`config.mk`:
```
export PLATFORM = ihp-sg13g2
export DESIGN_NAME = apb_to_axil_bridge
export DESIGN_NICKNAME = d
export VERILOG_FILES = /design/src/rtl/apb_to_axil_bridge.sv
export SDC_FILE = /design/constraint.sdc
export NUM_CORES = 1
export LEC_CHECK = 0
export CAP_MARGIN = 20
export CORE_ASPECT_RATIO = 0.7
export CORE_UTILIZATION = 56
export CTS_CLUSTER_SIZE = 7
export DETAILED_ROUTE_END_ITERATION = 7
export DONT_BUFFER_PORTS = 1
export PLACE_DENSITY_LB_ADDON = 0.12
export SLEW_MARGIN = 40
export SYNTH_ARGS = -nofsm -noshare
export SYNTH_HDL_FRONTEND = slang
export SYNTH_SLANG_ARGS = --single-unit
```
`constraint.sdc`:
```
create_clock -name axi_clk -period 1.14 [get_ports axi_clk]
set_clock_uncertainty 0.05 [all_clocks]
set_input_delay 0.228 -clock axi_clk [delete_from_list [all_inputs] [get_ports axi_clk]]
set_output_delay 0.228 -clock axi_clk [all_outputs]
set_load 0.02 [all_outputs]
```
`src/rtl/apb_to_axil_bridge.sv`:
```
// apb_to_axil_bridge: APB slave to AXI4-Lite master, exactly one AXI transaction per APB transfer
module apb_to_axil_bridge #(
  parameter int AW_APB = 32,
  parameter int DW_APB = 64,
  parameter int AW_AXI = 32,
  parameter int DW_AXI = 64
) (
  input  logic                axi_clk,
  input  logic                sys_rst,
  input  logic [AW_APB-1:0]   s_apb_paddr,
  input  logic                s_apb_psel,
  input  logic                s_apb_penable,
  input  logic                s_apb_pwrite,
  input  logic [2:0]          s_apb_pprot,
  input  logic [DW_APB/8-1:0] s_apb_pstrb,
  input  logic [DW_APB-1:0]   s_apb_pwdata,
  output logic                s_apb_pready,
  output logic [DW_APB-1:0]   s_apb_prdata,
  output logic                s_apb_pslverr,
  output logic [AW_AXI-1:0]   m_axi_awaddr,
  output logic [2:0]          m_axi_awprot,
  output logic                m_axi_awvalid,
  input  logic                m_axi_awready,
  output logic [DW_AXI-1:0]   m_axi_wdata,
  output logic [DW_AXI/8-1:0] m_axi_wstrb,
  output logic                m_axi_wvalid,
  input  logic                m_axi_wready,
  input  logic [1:0]          m_axi_bresp,
  input  logic                m_axi_bvalid,
  output logic                m_axi_bready,
  output logic [AW_AXI-1:0]   m_axi_araddr,
  output logic [2:0]          m_axi_arprot,
  output logic                m_axi_arvalid,
  input  logic                m_axi_arready,
  input  logic [DW_AXI-1:0]   m_axi_rdata,
  input  logic [1:0]          m_axi_rresp,
  input  logic                m_axi_rvalid,
  output logic                m_axi_rready
);
  typedef enum logic [2:0] {IDLE, WR_ADDR_DATA, WR_RESP, RD_ADDR, RD_RESP, DONE, WAIT_END} state_t;
  state_t state, state_nxt;
  logic access, aw_done, w_done;
  logic [AW_AXI-1:0] addr;
  logic [2:0] prot;
  logic unused_resp;
  assign access = s_apb_psel & s_apb_penable;
  assign aw_done = !m_axi_awvalid | m_axi_awready;
  assign w_done = !m_axi_wvalid | m_axi_wready;
  assign m_axi_awaddr = addr;
  assign m_axi_araddr = addr;
  assign m_axi_awprot = prot;
  assign m_axi_arprot = prot;
  assign m_axi_bready = state == WR_RESP;
  assign m_axi_rready = state == RD_RESP;
  assign s_apb_pready = state == DONE;
  assign unused_resp = m_axi_bresp[0] ^ m_axi_rresp[0];
  always_ff @(posedge axi_clk) state <= sys_rst ? IDLE : state_nxt;
  always_comb begin
    state_nxt = state;
    case (state)
      IDLE:         state_nxt = access ? (s_apb_pwrite ? WR_ADDR_DATA : RD_ADDR) : IDLE;
      WR_ADDR_DATA: state_nxt = aw_done & w_done ? WR_RESP : WR_ADDR_DATA;
      WR_RESP:      state_nxt = m_axi_bvalid ? DONE : WR_RESP;
      RD_ADDR:      state_nxt = m_axi_arready ? RD_RESP : RD_ADDR;
      RD_RESP:      state_nxt = m_axi_rvalid ? DONE : RD_RESP;
      DONE:         state_nxt = WAIT_END;
      WAIT_END:     state_nxt = access ? WAIT_END : IDLE;
      default:      state_nxt = IDLE;
    endcase
  end
  always_ff @(posedge axi_clk) begin
    if (sys_rst) begin
      m_axi_awvalid <= 1'b0;
      m_axi_wvalid <= 1'b0;
      m_axi_arvalid <= 1'b0;
      addr <= '0;
      prot <= '0;
      m_axi_wdata <= '0;
      m_axi_wstrb <= '0;
      s_apb_prdata <= '0;
      s_apb_pslverr <= 1'b0;
    end else begin
      if (state == IDLE && access) begin
        addr <= AW_AXI'(s_apb_paddr);
        prot <= s_apb_pprot;
        m_axi_wdata <= DW_AXI'(s_apb_pwdata);
        m_axi_wstrb <= (DW_AXI/8)'(s_apb_pstrb);
        m_axi_awvalid <= s_apb_pwrite;
        m_axi_wvalid <= s_apb_pwrite;
        m_axi_arvalid <= !s_apb_pwrite;
      end
      if (m_axi_awvalid & m_axi_awready) m_axi_awvalid <= 1'b0;
      if (m_axi_wvalid & m_axi_wready) m_axi_wvalid <= 1'b0;
      if (m_axi_arvalid & m_axi_arready) m_axi_arvalid <= 1'b0;
      if (state == WR_RESP && m_axi_bvalid) s_apb_pslverr <= m_axi_bresp[1];
      if (state == RD_RESP && m_axi_rvalid) begin
        s_apb_prdata <= DW_APB'(m_axi_rdata);
        s_apb_pslverr <= m_axi_rresp[1];
      end
    end
  end
endmodule

```
# ---- Word-level counts from Yosys, hierarchy flattened
# Index checks and enable logic that the tools add are counted.
dict set report classes {
  bitwise_logic 7
  n_eq_ne 6
  reduce_logical 11
  muxes 10
}
# operator count
set op_table {}
lappend op_table {{$pmux W3 S7} 1}
lappend op_table {{$eq A3 B3 Y1 const B} 3}
lappend op_table {{$mux W3} 3}
lappend op_table {{$eq A3 B2 Y1 const B} 2}
lappend op_table {{$mux W2} 3}
lappend op_table {{$reduce_or A2 Y1} 3}
lappend op_table {{$and A1 B1 Y1} 5}
lappend op_table {{$eq A3 B1 Y1 const B} 1}
lappend op_table {{$logic_and A1 B1 Y1} 3}
lappend op_table {{$logic_not A1 Y1} 3}
lappend op_table {{$logic_not A3 Y1} 1}
lappend op_table {{$mux W1} 3}
lappend op_table {{$or A1 B1 Y1} 2}
lappend op_table {{$reduce_bool A2 Y1} 1}
dict set report totals {
  register_bits 178
  output_inout_bits 213
  word_cells 44
  inputBits 185
}

# ---- Depth between registers and ports, before layout
# Gate-level depths: netlist of run 1.
dict set report logic_depth {
  ltp_word 5
  mapped_depth 9
  ltp_nobuf 4
}

# ---- Least setup slack after synthesis of run 1
# OpenSTA, ideal clock, no wires.
dict set report synth_timing {
  path_kind {flip-flop to flip-flop}
  start {reg state[2]}
  end {reg m_axi_wdata[53]}
  path_stages_with_launch 10
  required_time_ns 0.958
  synth_period_minus_slack_ns 1.064
  t_arrival_ns 0.882
  n_path_buf 5
  setup_ns 0.132
  path_slack_ns 0.076
  cell_sequence {dfrbpq_1 buf_8 or2_1 buf_4 or2_1 buf_8 buf_8 buf_8 nand2_2 a21oi_2}
}
dict set report synth_via {
  elab_chain_len 2
}
# element line
set synth_rtl {}
lappend synth_rtl {{start: declaration} 41} ;# state_t state, state_nxt;
lappend synth_rtl {{start signal: assignment} 57} ;# always_ff @(posedge axi_clk) state <= sys_rst ? IDLE : state_nxt;
lappend synth_rtl {{$logic_not A3 Y1} 83} ;# if (state == IDLE && access) begin
lappend synth_rtl {{$logic_and A1 B1 Y1} 83}
lappend synth_rtl {{end signal: assignment} 86} ;# m_axi_wdata <= DW_AXI'(s_apb_pwdata);
lappend synth_rtl {{end: declaration} 24} ;# output logic [DW_AXI-1:0] m_axi_wdata,
# Every way passes these cells.
# A chain may end at the register's enable or synchronous reset.

# ---- Final worst setup path of run 1
dict set report layout_timing {
  start {reg state[2]}
  end {out m_axi_rready}
}
dict set report layout_via {
  elab_chain_len 1
}
# element line
set layout_rtl {}
lappend layout_rtl {{$eq A3 B3 Y1} 54} ;# assign m_axi_rready = state == RD_RESP;
lappend layout_rtl {{end: declaration} 38} ;# output logic m_axi_rready
# Every way passes these cells.

==> flow_summary.ini, run 1 <==
[detailed_routing]
via_count = 7560
dr_wl_metal3_mm = 16.92
total_wirelength_of_the_detailed_routed_design_mm = 43.14
antenna_left = 0
drc = 0
metal2Wirelength_mm = 23.74
drt_iter0_drc = 622
detail_route.vias_per_cell = 5.995
wl_metal4_mm = 2.361
total_iterations_of_the_first_detailed_routing_run = 4
detail_route.wl_per_cell_um = 34.21

[power_and_ir_drop]
vdd.ir_drop.worst_v = 0.01521
finalPower_mw = 17.23
power.static_leakage_nw = 551.3
power.density_cell_area_mw_per_mm2 = 782.7

[setup_path]
critical_r2r_launch = state[2]$_SDFF_PP0_
critPathBufInv = 1
critical_path.top_delay_family = simple AND/OR/NAND/NOR gates
critical_path_arrival_ns = 0.97
worstSetupStartpoint = state[2]$_SDFF_PP0_
cp_data_required_time_ns = 0.86
path_cells = nor2b_2 -> buf_2 -> nor2b_2
max_stage_delay_ns = 0.20
path_class = reg2out
critical_path.most_common_cell = nor2b_2
end_kind = output port
crit_path_top_delay_cell = dfrbpq_2
worstPathMaxFanout = 3
critical_path.startpoint_type = register

[timing]
setup_viol_count_final = 29
drv_fanout = 1
finalCritPeriodShare_pct = 109.1
fmax_ghz = 0.8044
hold_viol = 59
tightestPinTransition_ns = 0.3337
timing.setup.tns_ns = -0.5120
timing.max_slew.rel_slack_pct = 86.69
rsz0062_at_grt = true
maxSlewViolCount = 0
final_period_minus_worst_setup_slack_ns = 1.243
final.hold.worst_slack_ns = -0.1326
setup_slack_ns = -0.1032

[logic_synthesis]
synth_ff_type = dfrbpq_1
post_synth_inst_count = 843
synthesis.area_mm2 = 0.01552
avgSynthCellArea_um2 = 18.41
yosysSeqAreaShare_pct = 56.19
synth_seq_cells = 178
synthDistinctLibCells = 28
yosysWarningCount = 1

[cells_and_area]
regArea_mm2 = 0.008725
insertedDiodeCount = 0
synthToLayoutAreaGrowth_pct = 41.88
layout.nets = 1434
final_layout_size_suffix_gt1_share_pct = 29.66
layout.filler_cells = 848
finish.utilization_pct = 81.62
multiInputGateArea_mm2 = 0.005588

[die]
die-width_um = 234.0
floorplan_core_area_mm2 = 0.02698
tapcell.inserted = 0
initial_utilization_pct = 57.53
fp.dieH_um = 174.3
dieArea_mm2 = 0.04077
floorplan.rows = 36
io-pin-count = 398

[clocking]
max-clock-path-buffers = 3
cts_hold_buffers = 177
cts_buffers = 49
clock_tree.htree_level_count = 5
clk-insertion-delay-late_ns = 0.37
cts_root_buf = buf_8
sinks_on_clock_net = 178
cts.clk_slew.worst_paths_ns = 0.03
tritoncts = done

[global_routing]
grt_pass1_vias = 7330
aggregate_global_routing_overflow = 0
grt.total_usage_pct = 13.00
grt_pass1_wl_mm = 59.77
grt_start_max_net_pins = 179
antenna_found_initial = 0

[status]
status = complete, but fails checks
failed_checks = negative hold slack, max-fanout violations, negative setup slack

[flow_run]
drv_cap = 0

[placed_design]
detailedPlacementHpwl_mm = 27.19
preCtsSetupSlack_ns = -0.09218
io_buffer_count = 0
gpl_wtd_cong = 0.5809

[worst_hold_path]
hold_path.class = in2reg
min_from = sys_rst
-- routing by layer --
layer | global-route usage (%) | part of all wire (%)
Metal5 | 0 | 0.28
Metal4 | 0.3623 | 5.5
Metal3 | 18.47 | 39
Metal2 | 34.94 | 55
-- synth_stat cells (3+ instances only) --
cell / count / area (um^2)
nand2_1: 247 / 1793
dfrbpq_1: 178 / 8720
nand2_2: 99 / 1078
a21oi_2: 89 / 1292
a21oi_1: 86 / 780.2
buf_1: 56 / 406.4
buf_4: 16 / 232.2
buf_8: 12 / 283.0
buf_16: 10 / 453.6
nor2_1: 6 / 43.55
buf_2: 5 / 45.36
nand2b_1: 5 / 45.36
nor3_1: 5 / 45.36
o21ai_1: 5 / 45.36
nor2b_1: 4 / 36.29
and2_1: 3 / 27.22
-- path summary, 6_finish.rpt --
path | slack, ns | endpoint | cells past startpoint
worst min-delay path | -0.13 | s_apb_prdata[5]$_SDFFE_PP0P_ | 1
worst min register to register | 0.31 | s_apb_prdata[5]$_SDFFE_PP0P_ | 2
worst max register to register | -0.05 | s_apb_prdata[42]$_SDFFE_PP0P_ | 8
worst max-delay path | -0.10 | m_axi_rready | 3
-- cell families (layout without fill, tap and decap cells) --
logic type / after synthesis / count (layout) / share of synthesized area (%)
AND/OR/NAND/NOR: 379 / 379 / 20.52
AO/OA/AOI/OAI: 183 / 183 / 13.90
flip-flops: 178 / 178 / 56.19
buffers and inverters: 101 / 342 / 9.225
other: 1 / 178 / 0.04677
multiplexers: 1 / 1 / 0.1169
-- registers in the layout, indices dropped and copies added (netlist names) --
signal,cells
m_axi_wdata,64
m_axi_arprot,3
m_axi_wvalid,1
s_apb_pslverr,1
m_axi_arvalid,1
s_apb_prdata,64
m_axi_wstrb,8
m_axi_awvalid,1
state,3
m_axi_araddr,32
-- layout by cell type (no fill, tap or decap), types with 3 or more instances in the layout --
cell type / netlist / final
inv_1: 2 / 16
dfrbpq_1: 178 / 175
tiehi: 1 / 178
nor2_2: 1 / 3
nor2b_1: 4 / 3
nor3_1: 5 / 5
nand2_1: 247 / 214
dfrbpq_2: 0 / 3
a21oi_1: 86 / 69
dlygate4sd3_1: 0 / 177
buf_4: 16 / 11
nor2b_2: 2 / 3
a21oi_2: 89 / 106
buf_2: 5 / 14
buf_1: 56 / 25
nand2b_1: 5 / 5
buf_16: 10 / 29
nand2_2: 99 / 132
buf_8: 12 / 70
nor2_1: 6 / 4
o21ai_1: 5 / 5
-- final cells by class --
type                       instances  area share, %
multi-input combinational        563          25.38
clock inverter                    14         0.3461
clock buffer                      49          6.832
timing repair buffer             277          21.90
tie                              178          5.867
sequential                       178          39.63
inverter                           2        0.04944
-- worst reg2reg max path: stages (launching register included) --
cell,delay [ns]
dfrbpq_2,0.20
nor2b_2,0.09
buf_2,0.09
buf_1,0.10
nand2_2,0.05
buf_4,0.13
buf_4,0.13
nand2_1,0.08
a21oi_1,0.13
-- where the power goes --
| group | switching [mW] | internal [mW] | total, mW |
|---|---|---|---|
| registers | 0.393 | 8.85 | 9.25 |
| clock network | 2.09 | 4.20 | 6.29 |
| logic | 0.738 | 0.959 | 1.70 |
-- repair_timing --
| action | CTS | global route |
|---|---|---|
| resized for setup | 67 | 78 |
| gates cloned | 0 | 0 |
| pin swaps | 10 | 13 |
| hold endpoints to repair | 176 | 41 |
| setup endpoints to repair | 102 | 172 |
| setup buffers | 7 | 18 |
-- stage by stage --
stage	std cells	area, um^2	hold WS [ns]
2_1_floorplan	1020	16800	0.2772
3_5_place_dp	997	16320	0.2801
6_report	1261	22020	-0.1326
4_1_cts	1244	21330	-0.09943
5_1_grt	1261	22020	-0.08408
3_3_place_gp	997	16320	0.2787
Power figures use the tool's default switching activity.
==> run 2: changes to the inputs <==
Settings changed: ABC_AREA from default to 1, CORE_UTILIZATION 56 to 55.
==> flow_summary.ini, run 2 <==
[status]
status = complete, but fails checks
failed_checks = max-fanout violations, negative setup slack

[worst_hold_path]
hold_path_depth = 4
hold_path.class = in2reg
whs_endpoint = s_apb_pslverr$_SDFFE_PP0P_
min_from = m_axi_bresp[1]

[power_and_ir_drop]
share_comb_of_total_power_pct = 10.3
clock_power_share_pct = 35.2
internal-power_mw = 14.37
seq_power_share_pct = 54.5
power.static_leakage_nw = 493.0
power_switching_share_pct = 20.25
finalPower_mw = 18.02
vdd.ir_drop.worst_v = 0.02034
power.density_cell_area_mw_per_mm2 = 834.2
p_switching_mw = 3.650

[logic_synthesis]
post_synth_inst_count = 852
synthesis.area_mm2 = 0.01441
post_synth_main_area_contributors = dfrbpq_1 (61%), a21oi_1 (11%), o21ai_1 (11%)
yosysWarningCount = 1
synth.top_cell.area_share_pct = 60.51
yosys.area.top_type = dfrbpq_1
synthDistinctLibCells = 21
yosys.cell_count.top_type = inv_1
synth_seq_cells = 178
yosysSeqAreaShare_pct = 60.51
synth.cells.most_frequent = inv_1 (180), dfrbpq_1 (178), a21oi_1 (174)
avgSynthCellArea_um2 = 16.92
synth_ff_type = dfrbpq_1

[timing]
tightestPinTransition_ns = 0.2649
final_period_minus_worst_setup_slack_ns = 1.225
drv_fanout = 1
timing.setup.tns_ns = -0.4401
setup_slack_ns = -0.08474
hold_viol = 0
setup_viol_count_final = 18
final.hold.worst_slack_ns = 0.02730
maxSlewViolCount = 0
timing.max_slew.rel_slack_pct = 89.44
finalCritPeriodShare_pct = 107.4
rsz0062_at_grt = true
fmax_ghz = 0.8165

[detailed_routing]
detail_route.vias_per_cell = 5.882
via_count = 7823
drc = 0
total_iterations_of_the_first_detailed_routing_run = 4
antenna_left = 0
metal2Wirelength_mm = 23.22
drt_iter0_drc = 571
dr_wl_metal3_mm = 16.38
total_wirelength_of_the_detailed_routed_design_mm = 42.79
detail_route.wl_per_cell_um = 32.17
wl_metal4_mm = 3.148

[global_routing]
aggregate_global_routing_overflow = 0
antenna_found_initial = 0
grt_pass1_vias = 7406
grt.total_usage_pct = 12.97
grt_pass1_wl_mm = 56.77
grt_start_max_net_pins = 17

[clocking]
cts_buffers = 49
sinks_on_clock_net = 178
clk-insertion-delay-late_ns = 0.37
max-clock-path-buffers = 3
tritoncts = done
clock_tree.htree_level_count = 5
cts.clk_slew.worst_paths_ns = 0.03
cts_root_buf = buf_8

[cells_and_area]
synthToLayoutAreaGrowth_pct = 49.91
layout_common_cells = inv_1 (191), tiehi (178), dlygate4sd3_1 (177), o21ai_1 (173), dfrbpq_1 (173)
final-instance-count-excl-fill = 1330
layout.filler_cells = 745
most_common_library_cell_in_the_layout_ignoring_fill_and_taps = inv_1
final_layout_size_suffix_gt1_share_pct = 12.56
layout.nets = 1503
insertedDiodeCount = 0
fin_area_mm2 = 0.02160

[setup_path]
critical_path.startpoint_type = register
critical_path_arrival_ns = 1.40
r2r_end = m_axi_araddr[6]$_SDFFE_PP0P_
reg2reg_depth = 10
critical_r2r_launch = state[2]$_SDFF_PP0_
cp_data_required_time_ns = 1.31
end_kind = register
ff2ff_setup_slack_ns = -0.08
worstPathMaxFanout = 8
path_class = reg2reg

[placed_design]
gpl_wtd_cong = 0.5696
placedCellCount = 1059
area_post_placement_mm2 = 0.01583
io_buffer_count = 0
detailedPlacementHpwl_mm = 26.38

[die]
die-width_um = 228.5
fp.dieH_um = 170.4
dieArea_mm2 = 0.03894
floorplan_core_area_mm2 = 0.02553
floorplan.rows = 35
io-pin-count = 398
initial_utilization_pct = 56.45
tapcell.inserted = 0

[flow_run]
drv_cap = 0
-- run 2: what timing repair did --
action	CTS	global route
hold buffers	177	0
endpoints found under the setup margin	21	140
gates cloned	0	0
gates resized for setup	43	104
setup buffers	16	18
endpoints found under the hold margin	175	0
pin swaps	5	23
-- run 2: layout make-up --
class	instances	area [um^2]	area share, %
sequential	178	8729	40.40
timing repair buffer	333	5340	24.72
multi-input combinational	397	3652	16.91
clock buffer	49	1504	6.962
tie	178	1292	5.980
inverter	181	1011	4.678
clock inverter	14	76.20	0.3527
-- run 2: cell families after synthesis --
kind of cell           share of synthesized area [%]
other                                        0.05036
AOI/OAI and AO/OA                              21.93
and+or+nand+nor                                2.858
DFF                                            60.51
buffers and inverters                          14.65
-- run 2: layer usage --
metal	vias up	track usage, %	share of wire, %
Metal1	3622	-	-
Metal2	3749	34.21	54
Metal3	446	18.37	38
Metal4	6	1.183	7.4
Metal5	-	0	0.089
-- run 2: power groups by stage --
stage	Combinational, mW	Sequential, mW	Clock [mW]
after floorplan	0.861	9.64	0
after global placement	0.938	9.88	0
after global routing	2.00	9.87	6.63
after detailed placement	0.967	9.89	0
after CTS	1.47	9.82	6.27
final	1.86	9.83	6.34
-- run 2: worst max path at each step --
stage	startpoint	end	slack, ns
after floorplan	state[2]$_SDFF_PP0_	s_apb_prdata[10]$_SDFFE_PP0P_	0.06
after global placement	state[1]$_SDFF_PP0_	s_apb_prdata[7]$_SDFFE_PP0P_	0.04
after detailed placement	s_apb_penable	m_axi_wdata[28]$_SDFFE_PP0P_	-0.13
after CTS	state[1]$_SDFF_PP0_	m_axi_bready	-0.05
after global routing	state[1]$_SDFF_PP0_	s_apb_pready	-0.13
final	state[2]$_SDFF_PP0_	m_axi_araddr[6]$_SDFFE_PP0P_	-0.08
-- run 2: worst max-delay path, stage by stage (launching register included) --
cell,delay (ns)
dfrbpq_2,0.20
inv_4,0.04
buf_8,0.07
nand2_2,0.05
nor2_2,0.09
buf_2,0.12
buf_16,0.09
buf_16,0.08
buf_16,0.07
o21ai_1,0.09
a21oi_1,0.14
-- run 2: through the flow --
step	util [%]	setup WS (ns)
final	84.63	-0.08474
after global routing	84.63	-0.1305
after CTS	80.85	-0.05055
after detailed placement	62.03	-0.1304
after global placement	62.00	0.04363
after floorplan	-	0.06301
==> run 3: changes to the inputs <==
Settings changed: SETUP_SLACK_MARGIN from default to 0.5.
==> flow_summary.ini, run 3 (synthesis gave the netlist of run 2 again) <==
[status]
failed_checks = max-fanout violations, negative setup slack
status = complete, but fails checks

[setup_path]
worstPathMaxFanout = 6
critical_path_arrival_ns = 1.58
cp_data_required_time_ns = 1.34
critical_path.most_common_cell = buf_1
path_class = reg2reg
ff2ff_setup_slack_ns = -0.23
r2r_end = state[2]$_SDFF_PP0_
crit_path_top_delay_cell = dfrbpq_2
path_cells = buf_8 -> inv_4 -> nand3_1 -> buf_1 -> buf_1 -> buf_1 -> buf_1 -> buf_1 -> nor2b_2 -> nor2b_2 -> nor2_1
critical_path.startpoint_type = register
reg2reg_depth = 11
max_stage_delay_ns = 0.24
end_kind = register
critical_r2r_launch = state[1]$_SDFF_PP0_

[die]
floorplan_core_area_mm2 = 0.02553
dieArea_mm2 = 0.03894
io-pin-count = 398
fp.dieH_um = 170.4
floorplan.rows = 35
die-width_um = 228.5
tapcell.inserted = 0
initial_utilization_pct = 56.45

[cells_and_area]
finish.utilization_pct = 98.04
final-instance-count-excl-fill = 1399
layout.nets = 1572
most_common_library_cell_in_the_layout_ignoring_fill_and_taps = inv_1
layout_common_cells = inv_1 (191), tiehi (178), dfrbpq_2 (176), dlygate4sd3_1 (175), o21ai_1 (173)
insertedDiodeCount = 0
synthToLayoutAreaGrowth_pct = 73.66
final_layout_size_suffix_gt1_share_pct = 33.67

[detailed_routing]
detail_route.wl_per_cell_um = 46.29
antenna_left = 0
total_wirelength_of_the_detailed_routed_design_mm = 64.76
via_count = 9785
drt_iter0_drc = 1343
detail_route.vias_per_cell = 6.994
total_iterations_of_the_first_detailed_routing_run = 5
drc = 0

[timing]
setup_viol_count_final = 176
drv_fanout = 1
setup_slack_ns = -0.2330
fmax_ghz = 0.7283
final_period_minus_worst_setup_slack_ns = 1.373
timing.max_slew.rel_slack_pct = 88.29
finalCritPeriodShare_pct = 120.4
rsz0062_at_grt = true
final.hold.worst_slack_ns = 0.03253
tightestPinTransition_ns = 0.2935
maxSlewViolCount = 0
hold_viol = 0

[global_routing]
antenna_found_initial = 0
grt.total_usage_pct = 16.92
aggregate_global_routing_overflow = 0
grt_pass1_vias = 8500
grt_pass1_wl_mm = 72.60
grt_start_max_net_pins = 17

[worst_hold_path]
hold_path.class = in2reg
hold_path_depth = 2
min_from = m_axi_awready
whs_endpoint = m_axi_awvalid$_SDFFE_PP0P_

[placed_design]
gpl_wtd_cong = 0.5871
detailedPlacementHpwl_mm = 26.20
placedCellCount = 1053
io_buffer_count = 0

[power_and_ir_drop]
power.density_cell_area_mw_per_mm2 = 788.0
vdd.ir_drop.worst_v = 0.02043
power.static_leakage_nw = 440.9
power_switching_share_pct = 23.07
finalPower_mw = 19.72
p_switching_mw = 4.550
share_comb_of_total_power_pct = 15.2
seq_power_share_pct = 50.8
internal-power_mw = 15.17
clock_power_share_pct = 34.0

[clocking]
tritoncts = done
max-clock-path-buffers = 3
cts_root_buf = buf_8
sinks_on_clock_net = 178
cts_buffers = 49
clk-insertion-delay-late_ns = 0.38
clock_tree.htree_level_count = 5
cts.clk_slew.worst_paths_ns = 0.03

[flow_run]
drv_cap = 0
[run 3: cell count changes in the layout (fill, tap and decap cells not counted), sizes merged]
cell | before | now
buf | 205 | 276
dlygate4sd3 | 177 | 175
[run 3: cell type report]
cell class	instances	area (um^2)
clock inverters	14	76.20
repair buffers	402	7987
multi-input cells	397	4119
inverters	181	1011
clock buffers	49	1504
tie cells	178	1292
flip-flops and latches	178	9039
fillers	199	500.8
[run 3: repair_timing]
item                                   4_1_cts  5_1_grt
setup buffers                               69       39
endpoints found under the hold margin      175        0
hold buffers                               175        0
pin swaps                                   46       50
setup endpoints to repair                  391      391
gates resized for setup                    388       70
[run 3: worst max-delay path, delay by kind of cell (launching register included)]
kind / cells / cell delay, ns
buffers and inverters: 7 / 0.51
and+or+nand+nor: 4 / 0.44
DFF: 1 / 0.24
[run 3: how the worst max path moves through the flow]
| stage | from | end | slack (ns) | depth (start not counted) |
|---|---|---|---|---|
| after floorplan | state[2]$_SDFF_PP0_ | s_apb_prdata[10]$_SDFFE_PP0P_ | 0.06 | 9 |
| after global placement | s_apb_penable | m_axi_wdata[37]$_SDFFE_PP0P_ | 0.02 | 7 |
| after detailed placement | state[1]$_SDFF_PP0_ | m_axi_araddr[7]$_SDFFE_PP0P_ | -0.17 | 9 |
| after CTS | state[0]$_SDFF_PP0_ | m_axi_bready | -0.05 | 5 |
| after global routing | state[1]$_SDFF_PP0_ | state[2]$_SDFF_PP0_ | -0.26 | 11 |
| final | state[1]$_SDFF_PP0_ | state[2]$_SDFF_PP0_ | -0.23 | 11 |
[run 3: routing by layer]
layer	track usage, %	up-vias	routed length (um)
Metal1	-	3762	-
Metal2	45.06	4856	30670
Metal3	23.39	1123	23180
Metal4	1.831	44	10480
Metal5	0	-	431
[run 3: power by group through the flow]
stage | combinational, mW | clock, mW | sequential (mW)
3_5_place_dp | 1.08 | 0 | 9.89
4_1_cts | 2.30 | 6.27 | 9.96
6_report | 3.00 | 6.70 | 10.0
3_3_place_gp | 1.05 | 0 | 9.89
5_1_grt | 3.10 | 6.89 | 10.0
2_1_floorplan | 1.16 | 0 | 9.64
[run 3: through the flow]
| stage | instance area [um^2] | setup slack, ns | TNS [ns] |
|---|---|---|---|
| finish | 25030 | -0.2330 | -12.74 |
| global route | 25030 | -0.2561 | -21.90 |
| CTS | 24010 | -0.05045 | -0.2364 |
| detailed placement | 16290 | -0.1710 | -1.679 |
| global placement | 16280 | 0.02059 | 0 |
| floorplan | 16640 | 0.06363 | 0 |
